`src/rtl/branch_resolve_unit_if.sv`:
```
// Request/result bundle of the branch resolve unit: a valid/ready request
// channel and a valid/ready result channel sharing one clock.
interface branch_resolve_unit_if #(
    parameter int XLEN = 32
);
    logic            in_valid;
    logic            in_ready;
    logic [1:0]      op;
    logic [2:0]      func210;
    logic [XLEN-1:0] rs1;
    logic [XLEN-1:0] rs2;
    logic [XLEN-1:0] pc;
    logic [XLEN-1:0] imm;
    logic            pred_taken;

    logic            out_valid;
    logic            out_ready;
    logic            taken;
    logic            mispredict;
    logic            illegal;
    logic [XLEN-1:0] target;
    logic [XLEN-1:0] redirect_pc;
    logic [XLEN-1:0] link;

    modport master (
        output in_valid, op, func210, rs1, rs2, pc, imm, pred_taken, out_ready,
        input  in_ready, out_valid, taken, mispredict, illegal, target, redirect_pc, link
    );

    modport slave (
        input  in_valid, op, func210, rs1, rs2, pc, imm, pred_taken, out_ready,
        output in_ready, out_valid, taken, mispredict, illegal, target, redirect_pc, link
    );
endinterface

```
`src/rtl/branch_resolve_unit.sv`:
```
// Resolves conditional branches, jal and jalr one request per cycle into a
// registered result slot, and keeps saturating branch statistics.
module branch_resolve_unit #(
    parameter int XLEN  = 32,
    parameter int CNT_W = 16
) (
    input  logic                 clk,
    input  logic                 rst,
    input  logic                 flush,
    branch_resolve_unit_if.slave bus,
    output logic [CNT_W-1:0]     br_cnt,
    output logic [CNT_W-1:0]     taken_cnt,
    output logic [CNT_W-1:0]     mispred_cnt
);
    localparam logic [XLEN-1:0]  LINK_STEP = XLEN'(32'd4);
    localparam logic [XLEN-1:0]  ALIGN_MASK = ~(XLEN'(32'd1));
    localparam logic [XLEN-1:0]  XLEN_ZERO = {XLEN{1'b0}};
    localparam logic [CNT_W-1:0] CNT_MAX = {CNT_W{1'b1}};
    localparam logic [CNT_W-1:0] CNT_ONE = CNT_W'(32'd1);
    localparam logic [CNT_W-1:0] CNT_ZERO = {CNT_W{1'b0}};

    function automatic logic cond_taken(input logic [2:0] code,
                                        input logic [XLEN-1:0] a,
                                        input logic [XLEN-1:0] b);
        logic res;
        case (code)
            3'b000:  res = (a == b);
            3'b001:  res = (a != b);
            3'b100:  res = ($signed(a) <  $signed(b));
            3'b101:  res = ($signed(a) >= $signed(b));
            3'b110:  res = (a <  b);
            3'b111:  res = (a >= b);
            default: res = 1'b0;
        endcase
        return res;
    endfunction

    function automatic logic cond_legal(input logic [2:0] code);
        return !((code == 3'b010) || (code == 3'b011));
    endfunction

    function automatic logic [CNT_W-1:0] sat_inc(input logic [CNT_W-1:0] value,
                                                 input logic en);
        logic [CNT_W-1:0] res;
        if (en && (value != CNT_MAX)) begin
            res = value + CNT_ONE;
        end else begin
            res = value;
        end
        return res;
    endfunction

    logic            in_ready_s;
    logic            accept_s;
    logic            taken_s;
    logic            mispredict_s;
    logic            illegal_s;
    logic [XLEN-1:0] target_s;
    logic [XLEN-1:0] link_s;
    logic [XLEN-1:0] redirect_s;

    logic             out_valid_r;
    logic             taken_r;
    logic             mispredict_r;
    logic             illegal_r;
    logic [XLEN-1:0]  target_r;
    logic [XLEN-1:0]  redirect_r;
    logic [XLEN-1:0]  link_r;
    logic [CNT_W-1:0] br_cnt_r;
    logic [CNT_W-1:0] taken_cnt_r;
    logic [CNT_W-1:0] mispred_cnt_r;

    assign in_ready_s = !out_valid_r || bus.out_ready;
    assign accept_s   = bus.in_valid && in_ready_s;

    // Combinational resolution of the request currently on the bus.
    always_comb begin
        taken_s      = 1'b0;
        mispredict_s = 1'b0;
        illegal_s    = 1'b0;
        target_s     = bus.pc + bus.imm;
        link_s       = bus.pc + LINK_STEP;
        case (bus.op)
            2'b00: begin
                if (cond_legal(bus.func210)) begin
                    taken_s      = cond_taken(bus.func210, bus.rs1, bus.rs2);
                    mispredict_s = (taken_s != bus.pred_taken);
                end else begin
                    illegal_s = 1'b1;
                end
            end
            2'b01: begin
                taken_s      = 1'b1;
                mispredict_s = !bus.pred_taken;
            end
            2'b10: begin
                // No target prediction exists for jalr, so it always redirects.
                target_s     = (bus.rs1 + bus.imm) & ALIGN_MASK;
                taken_s      = 1'b1;
                mispredict_s = 1'b1;
            end
            default: begin
                illegal_s = 1'b1;
            end
        endcase
        if (taken_s) begin
            redirect_s = target_s;
        end else begin
            redirect_s = link_s;
        end
    end

    // Result slot: flush wins over a load, a load wins over a plain consume.
    always_ff @(posedge clk) begin
        if (rst) begin
            out_valid_r  <= 1'b0;
            taken_r      <= 1'b0;
            mispredict_r <= 1'b0;
            illegal_r    <= 1'b0;
            target_r     <= XLEN_ZERO;
            redirect_r   <= XLEN_ZERO;
            link_r       <= XLEN_ZERO;
        end else if (flush) begin
            out_valid_r <= 1'b0;
        end else if (accept_s) begin
            out_valid_r  <= 1'b1;
            taken_r      <= taken_s;
            mispredict_r <= mispredict_s;
            illegal_r    <= illegal_s;
            target_r     <= target_s;
            redirect_r   <= redirect_s;
            link_r       <= link_s;
        end else if (bus.out_ready) begin
            out_valid_r <= 1'b0;
        end else begin
            out_valid_r <= out_valid_r;
        end
    end

    // Statistics count every accepted legal request, even one dropped by flush.
    always_ff @(posedge clk) begin
        if (rst) begin
            br_cnt_r      <= CNT_ZERO;
            taken_cnt_r   <= CNT_ZERO;
            mispred_cnt_r <= CNT_ZERO;
        end else if (accept_s && !illegal_s) begin
            br_cnt_r      <= sat_inc(br_cnt_r, 1'b1);
            taken_cnt_r   <= sat_inc(taken_cnt_r, taken_s);
            mispred_cnt_r <= sat_inc(mispred_cnt_r, mispredict_s);
        end else begin
            br_cnt_r      <= br_cnt_r;
            taken_cnt_r   <= taken_cnt_r;
            mispred_cnt_r <= mispred_cnt_r;
        end
    end

    assign bus.in_ready    = in_ready_s;
    assign bus.out_valid   = out_valid_r;
    assign bus.taken       = taken_r;
    assign bus.mispredict  = mispredict_r;
    assign bus.illegal     = illegal_r;
    assign bus.target      = target_r;
    assign bus.redirect_pc = redirect_r;
    assign bus.link        = link_r;
    assign br_cnt          = br_cnt_r;
    assign taken_cnt       = taken_cnt_r;
    assign mispred_cnt     = mispred_cnt_r;
endmodule

```
`src/flat_wrapper.sv`:
```
// flat-port wrapper written by rule: the top's interface ports become plain ports
module branch_resolve_unit_flat 
#(
    parameter int XLEN  = 32,
    parameter int CNT_W = 16
)
  (clk, rst, flush, br_cnt, taken_cnt, mispred_cnt, bus_in_valid, bus_op, bus_func210, bus_rs1, bus_rs2, bus_pc, bus_imm, bus_pred_taken, bus_out_ready, bus_in_ready, bus_out_valid, bus_taken, bus_mispredict, bus_illegal, bus_target, bus_redirect_pc, bus_link);
  branch_resolve_unit_if #(.XLEN(XLEN)) bus_i ();
  input  logic clk;
  input  logic rst;
  input  logic flush;
  output logic [CNT_W-1:0] br_cnt;
  output logic [CNT_W-1:0] taken_cnt;
  output logic [CNT_W-1:0] mispred_cnt;
  input wire logic [$bits(bus_i.in_valid)-1:0] bus_in_valid;
  input wire logic [$bits(bus_i.op)-1:0] bus_op;
  input wire logic [$bits(bus_i.func210)-1:0] bus_func210;
  input wire logic [$bits(bus_i.rs1)-1:0] bus_rs1;
  input wire logic [$bits(bus_i.rs2)-1:0] bus_rs2;
  input wire logic [$bits(bus_i.pc)-1:0] bus_pc;
  input wire logic [$bits(bus_i.imm)-1:0] bus_imm;
  input wire logic [$bits(bus_i.pred_taken)-1:0] bus_pred_taken;
  input wire logic [$bits(bus_i.out_ready)-1:0] bus_out_ready;
  output wire logic [$bits(bus_i.in_ready)-1:0] bus_in_ready;
  output wire logic [$bits(bus_i.out_valid)-1:0] bus_out_valid;
  output wire logic [$bits(bus_i.taken)-1:0] bus_taken;
  output wire logic [$bits(bus_i.mispredict)-1:0] bus_mispredict;
  output wire logic [$bits(bus_i.illegal)-1:0] bus_illegal;
  output wire logic [$bits(bus_i.target)-1:0] bus_target;
  output wire logic [$bits(bus_i.redirect_pc)-1:0] bus_redirect_pc;
  output wire logic [$bits(bus_i.link)-1:0] bus_link;
  assign bus_i.in_valid = bus_in_valid;
  assign bus_i.op = bus_op;
  assign bus_i.func210 = bus_func210;
  assign bus_i.rs1 = bus_rs1;
  assign bus_i.rs2 = bus_rs2;
  assign bus_i.pc = bus_pc;
  assign bus_i.imm = bus_imm;
  assign bus_i.pred_taken = bus_pred_taken;
  assign bus_i.out_ready = bus_out_ready;
  assign bus_in_ready = bus_i.in_ready;
  assign bus_out_valid = bus_i.out_valid;
  assign bus_taken = bus_i.taken;
  assign bus_mispredict = bus_i.mispredict;
  assign bus_illegal = bus_i.illegal;
  assign bus_target = bus_i.target;
  assign bus_redirect_pc = bus_i.redirect_pc;
  assign bus_link = bus_i.link;
  branch_resolve_unit #(.XLEN(XLEN), .CNT_W(CNT_W)) u_core (.clk(clk), .rst(rst), .flush(flush), .bus(bus_i), .br_cnt(br_cnt), .taken_cnt(taken_cnt), .mispred_cnt(mispred_cnt));
endmodule
```
`config.mk`:
```
export PLATFORM = ihp-sg13g2
export DESIGN_NAME = branch_resolve_unit_flat
export DESIGN_NICKNAME = d
export VERILOG_FILES = /design/src/rtl/branch_resolve_unit_if.sv /design/src/rtl/branch_resolve_unit.sv /design/src/flat_wrapper.sv
export SDC_FILE = /design/constraint.sdc
export NUM_CORES = 1
export LEC_CHECK = 0
export BUFFER_PORTS_ARGS = -buffer_cell sg13g2_buf_2
export CAP_MARGIN = 25
export CORE_UTILIZATION = 50
export CTS_BUF_LIST = sg13g2_buf_16
export DETAILED_ROUTE_END_ITERATION = 10
export PLACE_DENSITY = 0.73
export SYNTH_ARGS = -nofsm -noshare
export SYNTH_HDL_FRONTEND = slang
export SYNTH_SLANG_ARGS = --single-unit
```
`constraint.sdc`:
```
create_clock -name clk -period 5 [get_ports clk]
set_input_delay 0.5 -clock clk [delete_from_list [all_inputs] [get_ports clk]]
set_output_delay 0.5 -clock clk [all_outputs]
set_load 0.03 [all_outputs]
```
==> results of run 1 <==
## through the flow
stage / utilization (%) / hold slack [ps] / setup WS (ps)
after detailed placement: 55.04 / 281.6 / 1681
after global routing: 59.75 / 309.8 / 1628
final: 59.75 / 288.4 / 1871
after global placement: 55.04 / 278.8 / 1770
after CTS: 59.75 / 288.7 / 1964
after floorplan: - / 359.5 / 2313
## registers in the layout (all words and copies together), names as in the netlist
| name | flops |
|---|---|
| u_core.bus.link | 32 |
| u_core.bus.redirect_pc | 32 |
| u_core.bus.target | 32 |
| u_core.br_cnt | 16 |
| u_core.mispred_cnt | 16 |
| u_core.taken_cnt | 16 |
| u_core.bus.illegal | 1 |
| u_core.bus.mispredict | 1 |
| u_core.bus.out_valid | 1 |
| u_core.bus.taken | 1 |
## routing by layer
layer / up-vias / track usage, % / routed length [microns]
Metal3: 560 / 19.95 / 29200
Metal5: - / 0 / 0
Metal2: 6594 / 31.26 / 32820
Metal4: 0 / 0.5235 / 3694
Metal1: 7164 / - / -
## worst min-delay path by stage
stage | slack (ps) | from | to | depth (start not counted)
2_1_floorplan | 360 | u_core.bus.redirect_pc[8] | u_core.bus.redirect_pc[8] | 2
3_3_place_gp | 280 | u_core.bus.redirect_pc[25] | u_core.bus.redirect_pc[25] | 2
3_5_place_dp | 280 | u_core.bus.target[30] | u_core.bus.target[30] | 2
4_1_cts | 290 | u_core.bus.target[30] | u_core.bus.target[30] | 2
5_1_grt | 310 | u_core.bus.redirect_pc[24] | u_core.bus.redirect_pc[24] | 2
6_report | 290 | u_core.bus.redirect_pc[13] | u_core.bus.redirect_pc[13] | 2
## layout by cell type (no fill, tap or decap), types with 29 or more instances in the layout
| cell | count |
|---|---|
| buf_2 | 287 |
| nor2_1 | 229 |
| a21oi_1 | 168 |
| dfrbpq_1 | 148 |
| tiehi | 148 |
| nand2_1 | 145 |
| o21ai_1 | 140 |
| buf_1 | 104 |
| nand3_1 | 101 |
| xnor2_1 | 93 |
| inv_1 | 91 |
| nor3_1 | 62 |
| nor2b_1 | 61 |
| and2_1 | 57 |
| buf_16 | 49 |
| nand2b_1 | 48 |
| mux2_1 | 46 |
| xor2_1 | 43 |
| nand4_1 | 40 |
| a221oi_1 | 38 |
| a21o_1 | 29 |
## logic make-up (layout without fill, tap and decap cells)
logic type / after synthesis / in the layout / share of synthesized area, %
xor gates and xnor gates: 136 / 136 / 7.988
AOI/OAI and AO/OA: 406 / 406 / 16.49
and+or+nand+nor: 870 / 870 / 31.32
DFF: 148 / 148 / 29.34
muxes: 46 / 46 / 3.377
other: 1 / 148 / 0.02937
buffers and inverters: 321 / 534 / 11.45
## report_power, final
group          switching, W  internal (W)  total [W]
clock network      0.000511       0.00142    0.00194
logic              0.000460      0.000257   0.000717
registers         0.0000238       0.00168    0.00170
## worst register-to-register path, stage by stage (launching register included)
cell      delay, ps
dfrbpq_1        230
and4_1          170
and2_1          120
and4_1          190
and2_1          110
and2_1          100
and2_1          100
and2_1          110
and2_1          110
and2_1          120
nand3_1         280
buf_1           210
nand3_1          80
a21oi_1          50
mux2_1          160
## cell type report
class,count,share of cell area (%)
clock buffer,49,7.651
tie,148,3.698
sequential,148,24.96
timing repair buffer,391,11.56
inverter,82,1.555
multi-input combinational,1458,50.35
clock inverter,12,0.2249
==> flow_summary.json, run 1 <==
{
  "fin_skew_ps": 10.31,
  "cap_violations": 0,
  "fin_setup_tns_ps": 0,
  "fin_cells": 2288,
  "fin_nets": 2417,
  "slew_violations": 0,
  "dp_hpwl_microns": 54660,
  "crit_path_max_incr_delay_ps": 440,
  "die_y_microns": 257.3,
  "arrival_ps": 3290,
  "critPathKind": "in2reg",
  "drv_fanout": 1,
  "multiInputGateArea_sq_um": 14630,
  "dp.cells": 2227,
  "r2r_end": "u_core.mispred_cnt[12]",
  "core.rowCount": 58,
  "synth.distinct_cells": 40,
  "crit_end": "u_core.bus.redirect_pc[14]",
  "violations": "max-fanout violations",
  "min_period_ps": 3129,
  "nFillCells": 2698,
  "r2r_start": "u_core.mispred_cnt[0]",
  "power_w": 0.004354,
  "grt_max_degree": 17,
  "status": "finished, violations left",
  "netlist_area_sq_um": 24710,
  "cts_resized": 0,
  "r2r_cells": 14,
  "crit_top_cell": "a21o_1",
  "synth_warnings": 1,
  "synth.yosys.seq_area_share_pct": 29.34,
  "period_share_pct": 62.58,
  "path_delay_family": "simple AND/OR/NAND/NOR gates",
  "cts_setup_buffers": 0,
  "startpoint_type": "input pin",
  "grt_pass1_vias": 13610,
  "power.leakage_nw": 1388,
  "synth_commonest_cells": "229 x nor2_1, 168 x a21oi_1, 148 x dfrbpq_1, 145 x nand2_1",
  "start_util_pct": 50.83,
  "diodes": 0,
  "drtIter0Drc": 964,
  "regArea_sq_um": 7250,
  "cp.depth": 15,
  "cts_tree": "built",
  "synth.area.top_cells": "dfrbpq_1 29%, nor2_1 6.7%, a21oi_1 6.2%, xnor2_1 5.5%, o21ai_1 5.1%",
  "yosys.area.top_type": "dfrbpq_1",
  "port_buffers": 287,
  "yosysMostFrequentCell": "nor2_1",
  "die_x_microns": 257.3,
  "synthFlopType": "dfrbpq_1",
  "startpoint": "bus_rs1[25]",
  "tightest_slew_ps": 507.2,
  "cts_max_path_buffers": 3,
  "ant_nets": 0,
  "ios": 288,
  "cts_root_buf": "buf_16",
  "num_tap_cells": 0,
  "r2r_slack_ps": 2730,
  "cts_buffers": 49,
  "rsz0062_at_grt": "no",
  "crit_slowest_cell": "nand4_1",
  "finalSetupViolCount": 0,
  "path_cells": "buf_2, xor2_1, nor4_1, nand3_1, nor2_2, or2_1, a221oi_1, nor3_2, nand2b_1, and2_1, nand4_1, nand2_1, buf_1, a21o_1, a21o_1",
  "grt-ovfl-total": 0,
  "fin_area_sq_um": 29050,
  "grt.total_usage_pct": 12.65,
  "synth_top_area_share_pct": 29.34,
  "worstPathRequired_ps": 5160,
  "placed_area_sq_um": 26760,
  "ir_drop_mv": 3.325,
  "grt_pass1_wl_microns": 96990,
  "crit_path_end_kind": "flip-flop",
  "hold_viol": 0,
  "drc": 0,
  "cp_num_buf_inv": 2,
  "cp_max_fo": 8,
  "hold_class": "reg2reg",
  "htree_levels": 5,
  "wire_per_inst_microns": 28.72,
  "synth_area_per_cell_sq_um": 12.82,
  "antenna_found_initial": 0,
  "cellPowerDensity_nw_per_um2": 149.9,
  "drt-pass1-iter-count": 5,
  "vias": 14320,
  "wirelength_microns": 65710,
  "cts_sinks": 148,
  "coreArea_sq_um": 48620,
  "max_freq_ghz": 0.3196,
  "routed_via_density": 6.258,
  "clock_latency_ps": 290,
  "syn_inst": 1928,
  "hold_buffers": 0,
  "relSlewSlack_pct": 79.77,
  "dieArea_sq_um": 66220,
  "drive_gt1_share_pct": 16.13,
  "path_clk_slew_ps": 20,
  "ys_ff_latch": 148,
  "finalWeightedCongestion": 0.5628,
  "areaGrowthSynthToFinish_pct": 17.54
}
Power figures use the tool's default switching activity.
==> run 2, diff against run 1 <==
==> constraint.sdc (replaced) <==
create_clock -name clk -period 2.9 [get_ports clk]
set_input_delay 0.29 -clock clk [delete_from_list [all_inputs] [get_ports clk]]
set_output_delay 0.29 -clock clk [all_outputs]
set_load 0.03 [all_outputs]
==> run 2 against run 1 <==
  * The flow still finishes with violations (max-fanout violations)
  * Sequential power increased by 72%
  * Via count increased by 1.7%
  * Clock-buffer cell count unchanged
  * Non-clock buffer count increased by 30
  * Highest routed layer is now Metal5
  * Wire length increased by 1.2%
  * Setup slack got worse by 1600 ps
  * Sequential share of layout area decreased by 0.22 points
  * Global-route usage increased by 0.28 points
  * Hold slack got worse by 130 ps
  * Largest cell class unchanged
  * Clock power increased by 74%
==> flow_summary.json, run 2 (same netlist as run 1, synthesis figures left out) <==
{
  "max_freq_ghz": 0.3809,
  "tightest_slew_ps": 423.6,
  "vias": 14560,
  "hold_viol": 0,
  "coreArea_sq_um": 48620,
  "grt_pass1_vias": 13740,
  "cts_setup_buffers": 0,
  "drc": 0,
  "areaGrowthSynthToFinish_pct": 18.59,
  "dieArea_sq_um": 66220,
  "min_period_ps": 2625,
  "ir_drop_mv": 5.041,
  "multiInputGateArea_sq_um": 14630,
  "status": "finished, violations left",
  "cts_root_buf": "buf_16",
  "routed-wl-metal3_microns": 29650,
  "clock_latency_ps": 290,
  "power.leakage_nw": 1370,
  "hold_buffers": 0,
  "critPathKind": "in2reg",
  "relSlewSlack_pct": 83.11,
  "cp_max_fo": 8,
  "final_common_cell": "buf_2",
  "fin_nets": 2447,
  "cap_violations": 0,
  "drive_gt1_share_pct": 16.44,
  "antenna_found_initial": 0,
  "htree_levels": 5,
  "cts_max_path_buffers": 3,
  "routed_via_density": 6.283,
  "power_w": 0.007560,
  "cts_tree": "built",
  "start_util_pct": 50.83,
  "violations": "max-fanout violations",
  "finalWeightedCongestion": 0.5575,
  "drt-pass1-iter-count": 5,
  "num_tap_cells": 0,
  "metal4_length_microns": 3719,
  "cts_resized": 0,
  "cts_buffers": 49,
  "hold_class": "in2reg",
  "wl_metal2_microns": 33090,
  "topRoutingLayerUsed": "Metal5",
  "fin_setup_tns_ps": 0,
  "die_x_microns": 257.3,
  "die_y_microns": 257.3,
  "core.rowCount": 58,
  "ios": 288,
  "grt_max_degree": 17,
  "path_clk_slew_ps": 20,
  "drtIter0Drc": 1110,
  "port_buffers": 287,
  "wirelength_microns": 66490,
  "wire_per_inst_microns": 28.68,
  "regArea_sq_um": 7250,
  "crit_path_end_kind": "flip-flop",
  "dp_hpwl_microns": 55680,
  "cts_sinks": 148,
  "rsz0062_at_grt": "no",
  "nFillCells": 2711,
  "grt-ovfl-total": 0,
  "cellPowerDensity_nw_per_um2": 257.9,
  "layout_common_cells": "297 x buf_2, 229 x nor2_1, 168 x a21oi_1",
  "ant_nets": 0,
  "startpoint_type": "input pin",
  "grt_pass1_wl_microns": 98760,
  "arrival_ps": 2780,
  "period_share_pct": 90.53,
  "fin_skew_ps": 7.003,
  "worstPathRequired_ps": 3050,
  "grt.total_usage_pct": 12.93,
  "diodes": 0,
  "slew_violations": 0,
  "finalSetupViolCount": 0,
  "drv_fanout": 1
}
==> run 2: cell types whose count changed in the layout (fill, tap and decap cells not counted) <==
cell   change
buf_1     +18
buf_2     +10
buf_4      +1
buf_8      +1
==> run 2: power breakdown <==
| group | total [W] | internal [W] | switching (W) |
|---|---|---|---|
| clock network | 0.00338 | 0.00246 | 0.000919 |
| logic | 0.00125 | 0.000454 | 0.000794 |
| registers | 0.00293 | 0.00289 | 0.0000436 |
==> run 2: critical path, cell delays in order <==
cell	delay, ps
buf_2	110
xnor2_1	110
and4_1	220
nand4_1	270
nor2_2	210
or2_1	120
a221oi_1	50
nor3_2	150
nand2b_1	100
and2_1	120
nand4_1	240
buf_1	210
buf_2	150
buf_1	160
nand3_1	80
nand3_1	90
a21oi_1	100
==> run 2: metal layers <==
layer / up-vias / GRT usage [%]
Metal1: 7240 / -
Metal2: 6696 / 32.28
Metal3: 620 / 20.32
Metal4: 8 / 0.3141
Metal5: - / 0
==> run 2: final timing paths <==
| path | slack [ps] | cells past startpoint | end | start |
|---|---|---|---|---|
| max reg2reg | 610 | 14 | u_core.mispred_cnt[8] | u_core.mispred_cnt[2] |
| min | 150 | 2 | u_core.bus.out_valid | flush |
| max | 270 | 17 | u_core.bus.redirect_pc[5] | bus_rs1[21] |
| min reg2reg | 290 | 2 | u_core.bus.redirect_pc[23] | u_core.bus.redirect_pc[23] |
==> run 2: metrics by stage <==
| step | instance area (sq um) | util (%) | hold slack, ps | setup WS [ps] | std cells |
|---|---|---|---|---|---|
| 3_5_place_dp | 27020 | 55.58 | 287.7 | 50.34 | 2257 |
| 5_1_grt | 29310 | 60.28 | 94.08 | 116.4 | 2318 |
| 2_1_floorplan | 25780 | - | 348.7 | 423.4 | 2075 |
| 6_report | 29310 | 60.28 | 154.2 | 274.5 | 2318 |
| 3_3_place_gp | 27020 | 55.58 | 280.8 | 127.0 | 2257 |
| 4_1_cts | 29310 | 60.28 | 128.4 | 360.3 | 2318 |
==> run 2: cell type report <==
class | instances | area share (%)
Sequential cell | 148 | 24.74
Timing Repair Buffer | 421 | 12.34
Clock buffer | 49 | 7.584
Inverter | 82 | 1.542
Tie cell | 148 | 3.665
Multi-Input combinational cell | 1458 | 49.90
Clock inverter | 12 | 0.2229
